This design was run with a modified .lib file in place of the original IHP SG13G2 PDK's. Gate delays, capacitances and power were changed (see the excerpt below), so these are not the results of the original IHP SG13G2. The PDK's .lef, .gds and wire RC files are unchanged.

`config.mk`:
```
export PLATFORM = ihp-sg13g2
export DESIGN_NAME = cci_mpf_shim_tx_issue_sched
export DESIGN_NICKNAME = d
export VERILOG_FILES = /design/src/rtl/cci_mpf_shim_tx_issue_sched.sv
export SDC_FILE = /design/constraint.sdc
export NUM_CORES = 2
export LEC_CHECK = 0
export ABC_AREA = 1
export ABC_CLOCK_PERIOD_IN_PS = 11600
export BUFFER_PORTS_ARGS = -buffer_cell sg13g2_buf_2
export CELL_PAD_IN_SITES_DETAIL_PLACEMENT = 1
export CELL_PAD_IN_SITES_GLOBAL_PLACEMENT = 2
export CORE_AREA = 18 18 441 444
export DETAILED_ROUTE_END_ITERATION = 8
export DIE_AREA = 0 0 459 462
export GPL_TIMING_DRIVEN = 0
export LIB_FILES = /design/modified/sg13g2_stdcell_typ_1p20V_25C.lib
export PLACE_DENSITY = 0.77
export SYNTH_ARGS = -nofsm -noshare
export SYNTH_HDL_FRONTEND = slang
export SYNTH_SLANG_ARGS = --single-unit
```
`constraint.sdc`:
```
create_clock -name clk -period 11.6 [get_ports clk]
set_input_delay 2.32 -clock clk [delete_from_list [all_inputs] [get_ports clk]]
set_output_delay 2.32 -clock clk [all_outputs]
set_load 0.02 [all_outputs]
```
`src/rtl/cci_mpf_shim_tx_issue_sched.sv`:
```
// Issue scheduler: drains the c0 read and c1 write FIFOs into one registered request
// stream. It arbitrates round-robin with a bounded c1 burst and uses almost-full slack credits.
module cci_mpf_shim_tx_issue_sched #(
  parameter int C0_BITS      = 64,
  parameter int C1_BITS      = 600,
  parameter int SLACK        = 4,
  parameter int MAX_C1_BURST = 4
) (
  input  logic               clk,
  input  logic               reset,
  input  logic               c0_not_empty,
  input  logic [C0_BITS-1:0] c0_first,
  output logic               deq_c0,
  input  logic               c1_not_empty,
  input  logic [C1_BITS-1:0] c1_first,
  output logic               deq_c1,
  input  logic               dn_almost_full,
  output logic               out_valid,
  output logic               out_is_c1,
  output logic [C0_BITS-1:0] out_c0,
  output logic [C1_BITS-1:0] out_c1,
  output logic [2:0]         credits
);
  localparam logic [2:0] SLACK_C = 3'(SLACK);
  localparam logic [3:0] MAX_B   = 4'(MAX_C1_BURST);

  typedef enum logic [1:0] {RUN, THROTTLE, BLOCKED} state_e;

  state_e             state_q, state_d;
  logic [2:0]         credits_q, credits_d;
  logic               rr_last_q, rr_last_d;   // 1 = c1 granted last
  logic [3:0]         burst_q, burst_d;
  logic               out_valid_q, out_is_c1_q;
  logic [C0_BITS-1:0] out_c0_q;
  logic [C1_BITS-1:0] out_c1_q;
  logic               issue_en, gnt0, gnt1, gnt;

  always_ff @(posedge clk or posedge reset) begin
    if (reset) state_q <= RUN;
    else       state_q <= state_d;
  end

  // The state follows the credit count that will exist after this edge.
  always_comb begin
    state_d = state_q;
    if (!dn_almost_full)      state_d = RUN;
    else if (credits_d != '0) state_d = THROTTLE;
    else                      state_d = BLOCKED;
  end

  always_comb begin
    issue_en = (!dn_almost_full || credits_q != '0) &&
               !(state_q == BLOCKED && dn_almost_full);
  end

  always_comb begin
    gnt0 = 1'b0;
    gnt1 = 1'b0;
    if (issue_en && !reset) begin
      if (c0_not_empty && c1_not_empty) begin
        if (burst_q == MAX_B || rr_last_q) gnt0 = 1'b1;
        else                               gnt1 = 1'b1;
      end else begin
        gnt0 = c0_not_empty;
        gnt1 = c1_not_empty;
      end
    end
    gnt = gnt0 | gnt1;
  end

  always_comb begin
    credits_d = credits_q;
    if (!dn_almost_full)              credits_d = SLACK_C;
    else if (gnt && credits_q != '0)  credits_d = credits_q - 3'd1;

    rr_last_d = gnt ? gnt1 : rr_last_q;

    burst_d = burst_q;
    if (gnt0)      burst_d = '0;
    else if (gnt1) burst_d = (burst_q == MAX_B) ? MAX_B : burst_q + 4'd1;
  end

  always_ff @(posedge clk or posedge reset) begin
    if (reset) begin
      credits_q <= SLACK_C;
      rr_last_q <= 1'b1;
      burst_q   <= '0;
    end else begin
      credits_q <= credits_d;
      rr_last_q <= rr_last_d;
      burst_q   <= burst_d;
    end
  end

  // Only the granted channel's payload register loads; the other holds.
  always_ff @(posedge clk or posedge reset) begin
    if (reset) begin
      out_valid_q <= 1'b0;
      out_is_c1_q <= 1'b0;
      out_c0_q    <= '0;
      out_c1_q    <= '0;
    end else begin
      out_valid_q <= gnt;
      if (gnt)  out_is_c1_q <= gnt1;
      if (gnt0) out_c0_q    <= c0_first;
      if (gnt1) out_c1_q    <= c1_first;
    end
  end

  assign deq_c0    = gnt0;
  assign deq_c1    = gnt1;
  assign out_valid = out_valid_q;
  assign out_is_c1 = out_is_c1_q;
  assign out_c0    = out_c0_q;
  assign out_c1    = out_c1_q;
  assign credits   = credits_q;
endmodule

```
`ihp-sg13g2_excerpts/config.mk`:
```
# From ihp-sg13g2/config.mk (excerpt)
# A value set with ?= is a default, which the design's own settings replace.
export DONT_USE_CELLS += \
sg13g2_lgcp_1 \
sg13g2_sighold \
sg13g2_slgcp_1 \
sg13g2_dfrbp_2
export MIN_ROUTING_LAYER    ?= Metal2
export MAX_ROUTING_LAYER    ?= Metal5
```
`ihp-sg13g2_excerpts/tech.lef`:
```
# From ihp-sg13g2/lef/sg13g2_tech.lef (excerpt)
LAYER Metal1
  TYPE ROUTING ;
  DIRECTION HORIZONTAL ;
  PITCH 0.42 ;
  WIDTH 0.16 ;
END Metal1
LAYER Metal2
  TYPE ROUTING ;
  DIRECTION VERTICAL ;
  PITCH 0.48 ;
  WIDTH 0.20 ;
END Metal2
LAYER Metal3
  TYPE ROUTING ;
  DIRECTION HORIZONTAL ;
  PITCH 0.42 ;
  WIDTH 0.20 ;
END Metal3
LAYER Metal4
  TYPE ROUTING ;
  DIRECTION VERTICAL ;
  PITCH 0.48 ;
  WIDTH 0.20 ;
END Metal4
LAYER Metal5
  TYPE ROUTING ;
  DIRECTION HORIZONTAL ;
  PITCH 0.42 ;
  WIDTH 0.20 ;
END Metal5
# From ihp-sg13g2/lef/sg13g2_stdcell.lef (excerpt)
SITE CoreSite
  CLASS CORE ;
  SIZE 0.48 BY 3.78 ;
END CoreSite
```
`ihp-sg13g2_excerpts/setRC.tcl`:
```
# From ihp-sg13g2/setRC.tcl (excerpt)
# kohm/um and pF/um, for estimates until the routed wires are extracted.
set_layer_rc -layer Metal2 -resistance 2.53519E-03 -capacitance 1.69121E-04
set_layer_rc -layer Metal3 -resistance 1.54329E-03 -capacitance 1.82832E-04
set_layer_rc -layer Metal4 -resistance 6.31424E-04 -capacitance 1.66454E-04
set_layer_rc -layer Metal5 -resistance 6.84051E-04 -capacitance 8.57431E-05
set_wire_rc -signal -resistance 2.07259E-03 -capacitance 1.73072E-04
set_wire_rc -clock -resistance 2.48603E-03 -capacitance 1.44812E-04
```
`ihp-sg13g2_excerpts/modified/cells.lib`:
```
/* modified .lib (not the original values) */
/* Excerpt of the modified library that the flow read. It holds, for a selection of cell families,
   the type with the most instances after synthesis. It also covers part of the worst setup path
   after layout. Delay tables are given for some arcs of that path, cut to the rows and columns near
   its slews and loads. The other tables are samples, cut to their first index points. Everything
   else is left out. */
/* /design/modified/sg13g2_stdcell_typ_1p20V_25C.lib (modified) */
library (sg13g2_stdcell_typ_1p20V_25C) {
  delay_model : table_lookup;
  capacitive_load_unit (1,pf);
  leakage_power_unit : "1pW";
  time_unit : "1ns";
  voltage_unit : "1V";
  nom_voltage : 1.2;
  power_lut_template (POWER_7x7ds1) {
    variable_1 : input_transition_time;
    variable_2 : total_output_net_capacitance;
  }
  lu_table_template (TIMING_DELAY_7x7ds1) {
    variable_1 : input_net_transition;
    variable_2 : total_output_net_capacitance;
  }
  power_lut_template (passive_POWER_7x1ds1) {
    variable_1 : input_transition_time;
  }
  cell (sg13g2_a21o_1) {
    area : 12.7008;
    cell_leakage_power : 113.973;
    pin (X) {
      direction : "output";
      function : "((A1*A2)+B1)";
      timing () {
        related_pin : "A1";
        timing_sense : positive_unate;
        timing_type : combinational;
        cell_rise (TIMING_DELAY_7x7ds1) {
          index_1 ("0.0186, 0.0966, 0.174");
          index_2 ("0.001, 0.0234, 0.039");
          values ( \
            "0.0839994, 0.157518, 0.203292", \
            "0.121309, 0.194957, 0.240709", \
            "0.14775, 0.222566, 0.268353" \
          );
        }
      }
    }
    pin (A1) {
      direction : "input";
      capacitance : 0.00271758;
    }
    pin (A2) {
      direction : "input";
      capacitance : 0.00280734;
    }
    pin (B1) {
      direction : "input";
      capacitance : 0.00263163;
    }
  }
  cell (sg13g2_buf_8) {
    area : 23.5872;
    cell_leakage_power : 353.272;
    pin (X) {
      direction : "output";
      function : "A";
      timing () {
        related_pin : "A";
        timing_sense : positive_unate;
        timing_type : combinational;
        cell_fall (TIMING_DELAY_7x7ds1) {
          index_1 ("0.0186, 0.0966");
          index_2 ("0.001, 0.1872");
          values ( \
            "0.0561063, 0.11444", \
            "0.0891762, 0.148586" \
          );
        }
      }
      internal_power () {
        related_pin : "A";
        rise_power (POWER_7x7ds1) {
          index_1 ("0.0186, 0.0966, 0.174");
          index_2 ("0.001, 0.1872");
          values ( \
            "0.0575734, 0.064158", \
            "0.0564392, 0.0609955", \
            "0.0571479, 0.0600419" \
          );
        }
      }
    }
    pin (A) {
      direction : "input";
      capacitance : 0.0107072;
    }
  }
  cell (sg13g2_dfrbpq_1) {
    area : 48.9888;
    cell_leakage_power : 265.468;
    pin (Q) {
      direction : "output";
      function : "IQ";
      timing () {
        related_pin : "CLK";
        timing_sense : non_unate;
        timing_type : rising_edge;
        cell_rise (TIMING_DELAY_7x7ds1) {
          index_1 ("0.0186, 0.0966");
          index_2 ("0.001, 0.0234, 0.039");
          values ( \
            "0.175069, 0.248143, 0.296657", \
            "0.217149, 0.290866, 0.33951" \
          );
        }
      }
    }
    pin (CLK) {
      direction : "input";
      capacitance : 0.00238192;
      internal_power () {
        rise_power (passive_POWER_7x1ds1) {
          index_1 ("0.0186, 0.0966");
          values ( \
            "0.0119305, 0.0115133" \
          );
        }
      }
    }
    pin (D) {
      direction : "input";
      capacitance : 0.00122087;
    }
    pin (RESET_B) {
      direction : "input";
      capacitance : 0.00437453;
    }
    ff (IQ,IQN) {
      clear : "RESET_B'";
      clocked_on : "CLK";
      next_state : "D";
    }
  }
  cell (sg13g2_inv_1) {
    area : 5.4432;
    cell_leakage_power : 45.9923;
    pin (Y) {
      direction : "output";
      function : "!(A)";
    }
    pin (A) {
      direction : "input";
      capacitance : 0.0028101;
    }
  }
  cell (sg13g2_inv_8) {
    area : 18.144;
    pin (Y) {
      direction : "output";
      function : "!(A)";
      timing () {
        related_pin : "A";
        timing_sense : negative_unate;
        timing_type : combinational;
        cell_rise (TIMING_DELAY_7x7ds1) {
          index_1 ("0.0186, 0.0966");
          index_2 ("0.001, 0.1872");
          values ( \
            "0.0124121, 0.0643172", \
            "0.0228377, 0.0965314" \
          );
        }
      }
    }
    pin (A) {
      direction : "input";
      capacitance : 0.0220017;
    }
  }
  cell (sg13g2_mux2_1) {
    area : 18.144;
    cell_leakage_power : 211.852;
    pin (X) {
      direction : "output";
      function : "(!S*A0)+(S*A1)";
      timing () {
        related_pin : "A0";
        timing_sense : positive_unate;
        timing_type : combinational;
        cell_rise (TIMING_DELAY_7x7ds1) {
          index_1 ("0.0186, 0.0966, 0.174");
          index_2 ("0.001, 0.0234");
          values ( \
            "0.0575442, 0.108982", \
            "0.0834113, 0.135091", \
            "0.101014, 0.153344" \
          );
        }
      }
      internal_power () {
        related_pin : "S";
        rise_power (POWER_7x7ds1) {
          index_1 ("0.0186, 0.0966");
          index_2 ("0.001, 0.0234");
          values ( \
            "0.00998445, 0.0104031", \
            "0.00988397, 0.0102814" \
          );
        }
      }
    }
    pin (A0) {
      direction : "input";
      capacitance : 0.00289177;
    }
    pin (A1) {
      direction : "input";
      capacitance : 0.00299999;
    }
    pin (S) {
      direction : "input";
      capacitance : 0.00525232;
    }
  }
  cell (sg13g2_nand2_1) {
    area : 7.2576;
    cell_leakage_power : 60.1217;
    pin (Y) {
      direction : "output";
      function : "!(A*B)";
    }
    pin (A) {
      direction : "input";
      capacitance : 0.00357855;
    }
    pin (B) {
      direction : "input";
      capacitance : 0.00369287;
    }
  }
  cell (sg13g2_nand3_1) {
    area : 9.072;
    pin (Y) {
      direction : "output";
      function : "!(A*B*C)";
      timing () {
        related_pin : "B";
        timing_sense : negative_unate;
        timing_type : combinational;
        cell_fall (TIMING_DELAY_7x7ds1) {
          index_1 ("0.0966, 0.174, 0.3294");
          index_2 ("0.001, 0.0234, 0.039");
          values ( \
            "0.0594757, 0.167299, 0.237401", \
            "0.0723277, 0.190958, 0.262285", \
            "0.0896565, 0.231395, 0.30826" \
          );
        }
      }
    }
    pin (A) {
      direction : "input";
      capacitance : 0.00357091;
    }
    pin (B) {
      direction : "input";
      capacitance : 0.00373177;
    }
    pin (C) {
      direction : "input";
      capacitance : 0.00369417;
    }
  }
  cell (sg13g2_nor2_1) {
    area : 7.2576;
    cell_leakage_power : 54.7295;
    pin (Y) {
      direction : "output";
      function : "!(A+B)";
    }
    pin (A) {
      direction : "input";
      capacitance : 0.00316231;
    }
    pin (B) {
      direction : "input";
      capacitance : 0.00303582;
    }
  }
  cell (sg13g2_nor2_2) {
    area : 10.8864;
    pin (Y) {
      direction : "output";
      function : "!(A+B)";
      timing () {
        related_pin : "B";
        timing_sense : negative_unate;
        timing_type : combinational;
        cell_fall (TIMING_DELAY_7x7ds1) {
          index_1 ("0.0186, 0.0966");
          index_2 ("0.001, 0.0234");
          values ( \
            "0.0189668, 0.045706", \
            "0.037088, 0.0835678" \
          );
        }
      }
    }
    pin (A) {
      direction : "input";
      capacitance : 0.00603545;
    }
    pin (B) {
      direction : "input";
      capacitance : 0.00582849;
    }
  }
  cell (sg13g2_o21ai_1) {
    area : 9.072;
    cell_leakage_power : 72.1848;
    pin (Y) {
      direction : "output";
      function : "!((A1+A2)*B1)";
      timing () {
        related_pin : "A1";
        timing_sense : negative_unate;
        timing_type : combinational;
        cell_rise (TIMING_DELAY_7x7ds1) {
          index_1 ("0.0186, 0.0966");
          index_2 ("0.001, 0.0234");
          values ( \
            "0.046789, 0.156539", \
            "0.0667438, 0.179222" \
          );
        }
      }
    }
    pin (A1) {
      direction : "input";
      capacitance : 0.00387728;
    }
    pin (A2) {
      direction : "input";
      capacitance : 0.00384169;
    }
    pin (B1) {
      direction : "input";
      capacitance : 0.00369107;
    }
  }
  cell (sg13g2_xnor2_1) {
    area : 14.5152;
    cell_leakage_power : 81.8021;
    pin (Y) {
      direction : "output";
      function : "!(A^B)";
      timing () {
        related_pin : "A";
        timing_sense : non_unate;
        timing_type : combinational;
        cell_rise (TIMING_DELAY_7x7ds1) {
          index_1 ("0.0186, 0.0966");
          index_2 ("0.001, 0.0234, 0.039");
          values ( \
            "0.0538521, 0.184551, 0.273584", \
            "0.0811184, 0.216397, 0.30579" \
          );
        }
      }
    }
    pin (A) {
      direction : "input";
      capacitance : 0.00657749;
    }
    pin (B) {
      direction : "input";
      capacitance : 0.00595332;
    }
  }
}
```
# results with the modified .lib
# The excerpt's cells in the synthesized netlist

Instances and area:

| cell type                     | number | total area (µm²) |
|---|---|---|
| dfrbpq_1                      | 676    | 33116.4 |
| mux2_1                        | 664    | 12047.6 |
| buf_8                         | 53     | 1250.1 |
| nand2_1                       | 15     | 108.9 |
| inv_1                         | 14     | 76.2 |
| nand3_1                       | 8      | 72.6 |
| o21ai_1                       | 3      | 27.2 |
| a21o_1                        | 2      | 25.4 |
| nor2_1                        | 2      | 14.5 |
| inv_8                         | 1      | 18.1 |
| xnor2_1                       | 1      | 14.5 |
| nor2_2                        | 1      | 10.9 |
| types not in the excerpt (10) | 38     | 526.2 |
| total                         | 1478   | 47308.7 |

# Slew, load and delay along the final worst setup path

Extracted parasitics: loads include the wires, and delays are computed at the effective capacitance, not at the whole load.

Path kind: input -> output
Arrival at the input port: 2.3200 ns

Arcs:

| cell type | pins   | edges        | wire delay to the input (ns) | input slew (ns) | output load (pF) | cell delay (ns) | arrival at the output (ns) |
|---|---|---|---|---|---|---|---|
| buf_2     | A to X | fall to fall | 0.0000                       | 0.0001          | 0.0072           | 0.0540          | 2.3740 |
| inv_2     | A to Y | fall to rise | 0.0001                       | 0.0209          | 0.0062           | 0.0197          | 2.3938 |
| buf_1     | A to X | rise to rise | 0.0001                       | 0.0152          | 0.0575           | 0.1850          | 2.5789 |
| buf_1     | A to X | rise to rise | 0.0010                       | 0.2121          | 0.0845           | 0.3084          | 2.8883 |
| buf_1     | A to X | rise to rise | 0.0006                       | 0.3089          | 0.0321           | 0.1979          | 3.0867 |
| buf_1     | A to X | rise to rise | 0.0001                       | 0.1227          | 0.0351           | 0.1680          | 3.2549 |
| nand3_1   | B to Y | rise to fall | 0.0008                       | 0.1325          | 0.0187           | 0.1545          | 3.4102 |
| inv_2     | A to Y | fall to rise | 0.0002                       | 0.1352          | 0.0077           | 0.0403          | 3.4506 |
| nand2_2   | A to Y | rise to fall | 0.0000                       | 0.0318          | 0.0112           | 0.0409          | 3.4916 |
| buf_8     | A to X | fall to fall | 0.0001                       | 0.0344          | 0.0928           | 0.0904          | 3.5821 |
| inv_8     | A to Y | fall to rise | 0.0014                       | 0.0445          | 0.0336           | 0.0261          | 3.6097 |
| nor2_2    | B to Y | rise to fall | 0.0001                       | 0.0214          | 0.0122           | 0.0332          | 3.6430 |
| buf_8     | A to X | fall to fall | 0.0001                       | 0.0397          | 0.0662           | 0.0852          | 3.7284 |
| buf_8     | A to X | fall to fall | 0.0001                       | 0.0351          | 0.0215           | 0.0695          | 3.7979 |
| buf_2     | A to X | fall to fall | 0.0004                       | 0.0212          | 0.0249           | 0.0838          | 3.8821 |

Arrival time: 3.8825 ns
Required time: 9.2800 ns
Setup slack: 5.3975 ns

# results with the modified .lib
==> flow_summary_export.csv <==
group,metric,value,unit
floorplanning,ioPinCount,1340,
yosys,ys_ff_latch,676,
placement,hpwl,155800,microns
detailed_routing,viasPerCell,5.984,
critical_path,path_class,"in2out",
critical_path,reg2reg_depth,16,
sta,worst_slack,5.398,ns
finish,drive_gt1_share,49.47,%
yosys,netlist_area,0.04731,sq mm
finish,seq_area,0.03312,sq mm
yosys,yosysTopAreaCell,"dfrbpq_1",
finish,area_growth,39.35,%
critical_path,crit_chain,"buf_2 > inv_2 > buf_1 > buf_1 > buf_1 > buf_1 > nand3_1 > inv_2 > nand2_2 > buf_8 > inv_8 > nor2_2 > buf_8 > buf_8 > buf_2",
finish,num_antenna_cells,0,
critical_path,worstPathRequired,9.28,ns
hold_path,hp-class,"reg2reg",
clock_tree,holdBufCountCts,0,
sta,fin_crit_sh,53.47,%
yosys,synth_compound_area_share,0.1304,%
sta,maxSlewHeadroom,82.95,%
clock_tree,cts_tree,"built",
placement,dpl-instance-area,0.06078,sq mm
yosys,synthMuxAreaShare,25.47,%
yosys,synthDistinctLibCells,22,
yosys,synth-main-ff-cell,"dfrbpq_1",
outcome,outcome,"finished, violations left",
sta,hold_viol,0,
clock_tree,path_clk_slew,0.02,ns
detailed_routing,finalWirelength,180400,microns
floorplanning,design.core.area,0.1788,sq mm
sta,rsz0062_at_grt,"false",
sta,tns,0,ns
yosys,synth_comb_area_leader,"multiplexers",
floorplanning,initial_core_util,26.45,%
floorplanning,die_area,0.2121,sq mm
clock_tree,cts_buffers,102,
global_route,grt_max_degree,17,
clock_tree,cts_max_level,4,
detailed_routing,top_layer,"Metal5",
yosys,yosysSeqAreaShare,70.00,%
critical_path,path_buf_inv,12,
sta,worst_pin_slew,0.4276,ns
yosys,synth_top_area_share,70.00,%
detailed_routing,drt-pass1-iter-count,4,
detailed_routing,drtAntennaViolNets,0,
yosys,syn_nets,2147,
run,cap_violations,0,
sta,timing.fmax,161.2,MHz
clock_tree,clockRootBuffer,"buf_16",
yosys,synth_most_common_cell,"dfrbpq_1",
sta,drv_fanout,1,
detailed_routing,dr_wl_metal3,83190,microns
sta,fin_skew,0.01446,ns
detailed_routing,wl_metal2,93380,microns
global_route,grt_use_total,10.55,%
clock_tree,clk-insertion-delay-late,0.34,ns
yosys,synthTopCellsByArea,"dfrbpq_1 70%, mux2_1 25%, buf_8 2.6%, buf_16 0.38%, buf_2 0.31%",
power_and_ir_drop,irDropWorstVdd,2.558,mV
yosys,synth_area_per_cell,32.01,sq um
critical_path,endpoint_kind,"output port",
detailed_routing,drt_iter0_drc,873,
yosys,yosys.area_share.simple,0.6175,%
clock_tree,ctsResizeCount,0,
floorplanning,die_y,462,microns
critical_path,rrSetupSlack,9.69,ns
yosys,syn_inst,1478,
critical_path,critPathLaunch,"reset",
finish,final_cell_area,0.06593,sq mm
sta,drv_slew,0,
critical_path,path_depth,15,
sta,setup_violations,0,
critical_path,start_kind,"input port",
critical_path,crit_path_max_fanout,6,
hold_path,min_from,"out_c1[241]$_DFFE_PP0P_",
finish,nFillCells,11532,
sta,period_minus_slack,6.202,ns
floorplanning,rows,112,
global_route,grt_antenna_before_repair,6,
clock_tree,cts_setup_buffers,0,
global_route,grt_pass1_wl,231500,microns
critical_path,reg2reg_to,"out_c0[10]$_DFFE_PP0P_",
detailed_routing,wl_metal4,3683,microns
detailed_routing,vias,18628,
critical_path,reg2reg_from,"credits[0]$_DFF_PP0_",
critical_path,critPathTopFamily,"buffers and inverters",
global_route,overflow,0,
yosys,yosysWarnings,1,
floorplanning,nWellTaps,0,
yosys,yosys-top-cells-count,"676 x dfrbpq_1, 664 x mux2_1, 53 x buf_8, 16 x buf_2, 15 x nand2_1",
detailed_routing,routedWlPerCell,57.94,microns
outcome,failed_checks,"fanout limit",
placement,place_ws,5.228,ns
critical_path,slowest_delay,0.31,ns
finish,multiInputGateArea,0.01242,sq mm
finish,layout.core_utilization,36.87,%
critical_path,crit_slowest_cell,"buf_1",
critical_path,setup.worst_path.end,"deq_c0",
global_route,grt_pass1_vias,20866,
detailed_routing,drc_errors,0,
clock_tree,cts.sinks,676,
placement,io_buffers,1338,
placement,gp_congestion,0.6415,
clock_tree,clockBufferDepth,3,
power_and_ir_drop,p_leak,3330,nW
yosys,synth_xor_area_share,0.03068,%
finish,nets,3772,
floorplanning,die_w,459,microns
power_and_ir_drop,cellPowerDensity,146.0,mW/mm^2
critical_path,crit_path_frequent_cell,"buf_1",
critical_path,arrival,3.88,ns
## through the flow
stage / power [mW] / std cells / hold WS, ns
after global routing: 9.874 / 3113 / 0.3197
after CTS: 9.662 / 3113 / 0.3150
final: 9.628 / 3113 / 0.3105
after detailed placement: 6.676 / 2999 / 0.3057
after floorplan: 5.496 / 1478 / 0.2963
after global placement: 6.713 / 2816 / 0.3048
## cell usage in the layout (no fill, tap or decap)
| cell type | count |
|---|---|
| nand2_2 | 4 |
| nand2b_1 | 1 |
| nand3_1 | 8 |
| nand2_1 | 15 |
| dfrbpq_1 | 676 |
| a21oi_1 | 1 |
| o21ai_1 | 3 |
| mux2_1 | 664 |
| nor2_1 | 2 |
| inv_2 | 3 |
| inv_1 | 13 |
| nor2_2 | 1 |
| buf_16 | 117 |
| nand4_1 | 3 |
| buf_1 | 184 |
| inv_4 | 1 |
| a21o_1 | 2 |
| buf_4 | 5 |
| buf_2 | 1354 |
| xnor2_1 | 1 |
| buf_8 | 54 |
| inv_8 | 1 |
## worst reg2reg max path: stages, from the launching register on
cell and delay [ns]:
dfrbpq_1 0.24, inv_4 0.03, nand3_1 0.11, nand2_2 0.04, nand2_2 0.04, nand3_1 0.07
inv_2 0.03, nand2_2 0.03, buf_8 0.09, inv_8 0.03, nor2_2 0.06, buf_8 0.09
buf_16 0.07, buf_1 0.34, buf_16 0.16, buf_1 0.20, mux2_1 0.16
## kinds of logic (layout without fill, tap and decap cells)
kind of cell,count (synthesis),in the layout
simple gates,34,34
flops,676,676
buf+inv,97,1732
mux,664,664
xor+xnor,1,1
compound gates,6,6
## where the power goes
group	switching, mW	internal, mW	total [mW]
combinational	0.983	1.08	2.06
sequential	0.262	4.32	4.58
clock	0.771	2.21	2.99
total	2.02	7.61	9.63
## final cells by class
class / count / area share [%]
plain buffers: 79 / 2.513
clock buffers: 114 / 7.811
inverters: 18 / 0.1844
multi-input cells: 705 / 18.83
flip-flops and latches: 676 / 50.23
repair buffers: 1521 / 20.43
## sequential cells by signal, indices dropped and copies added (netlist names)
register / cells
out_c1: 600
out_c0: 64
burst_q: 4
credits: 3
state_q: 2
out_is_c1: 1
out_valid: 1
rr_last_q: 1
## routing by layer
layer,track usage (%),up-vias
Metal1,-,9068
Metal2,25.00,9362
Metal3,17.65,184
Metal4,0.1684,14
Metal5,0,-
## worst min-delay path by stage
stage	to	slack [ns]	cells after the start
floorplan	burst_q[2]$_DFFE_PP0P_	0.30	2
global placement	out_c1[288]$_DFFE_PP0P_	0.30	1
detailed placement	out_c1[544]$_DFFE_PP0P_	0.31	1
CTS	out_c0[48]$_DFFE_PP0P_	0.32	1
global route	out_c1[570]$_DFFE_PP0P_	0.32	1
finish	out_c1[241]$_DFFE_PP0P_	0.31	1
Power figures use the tool's default switching activity.
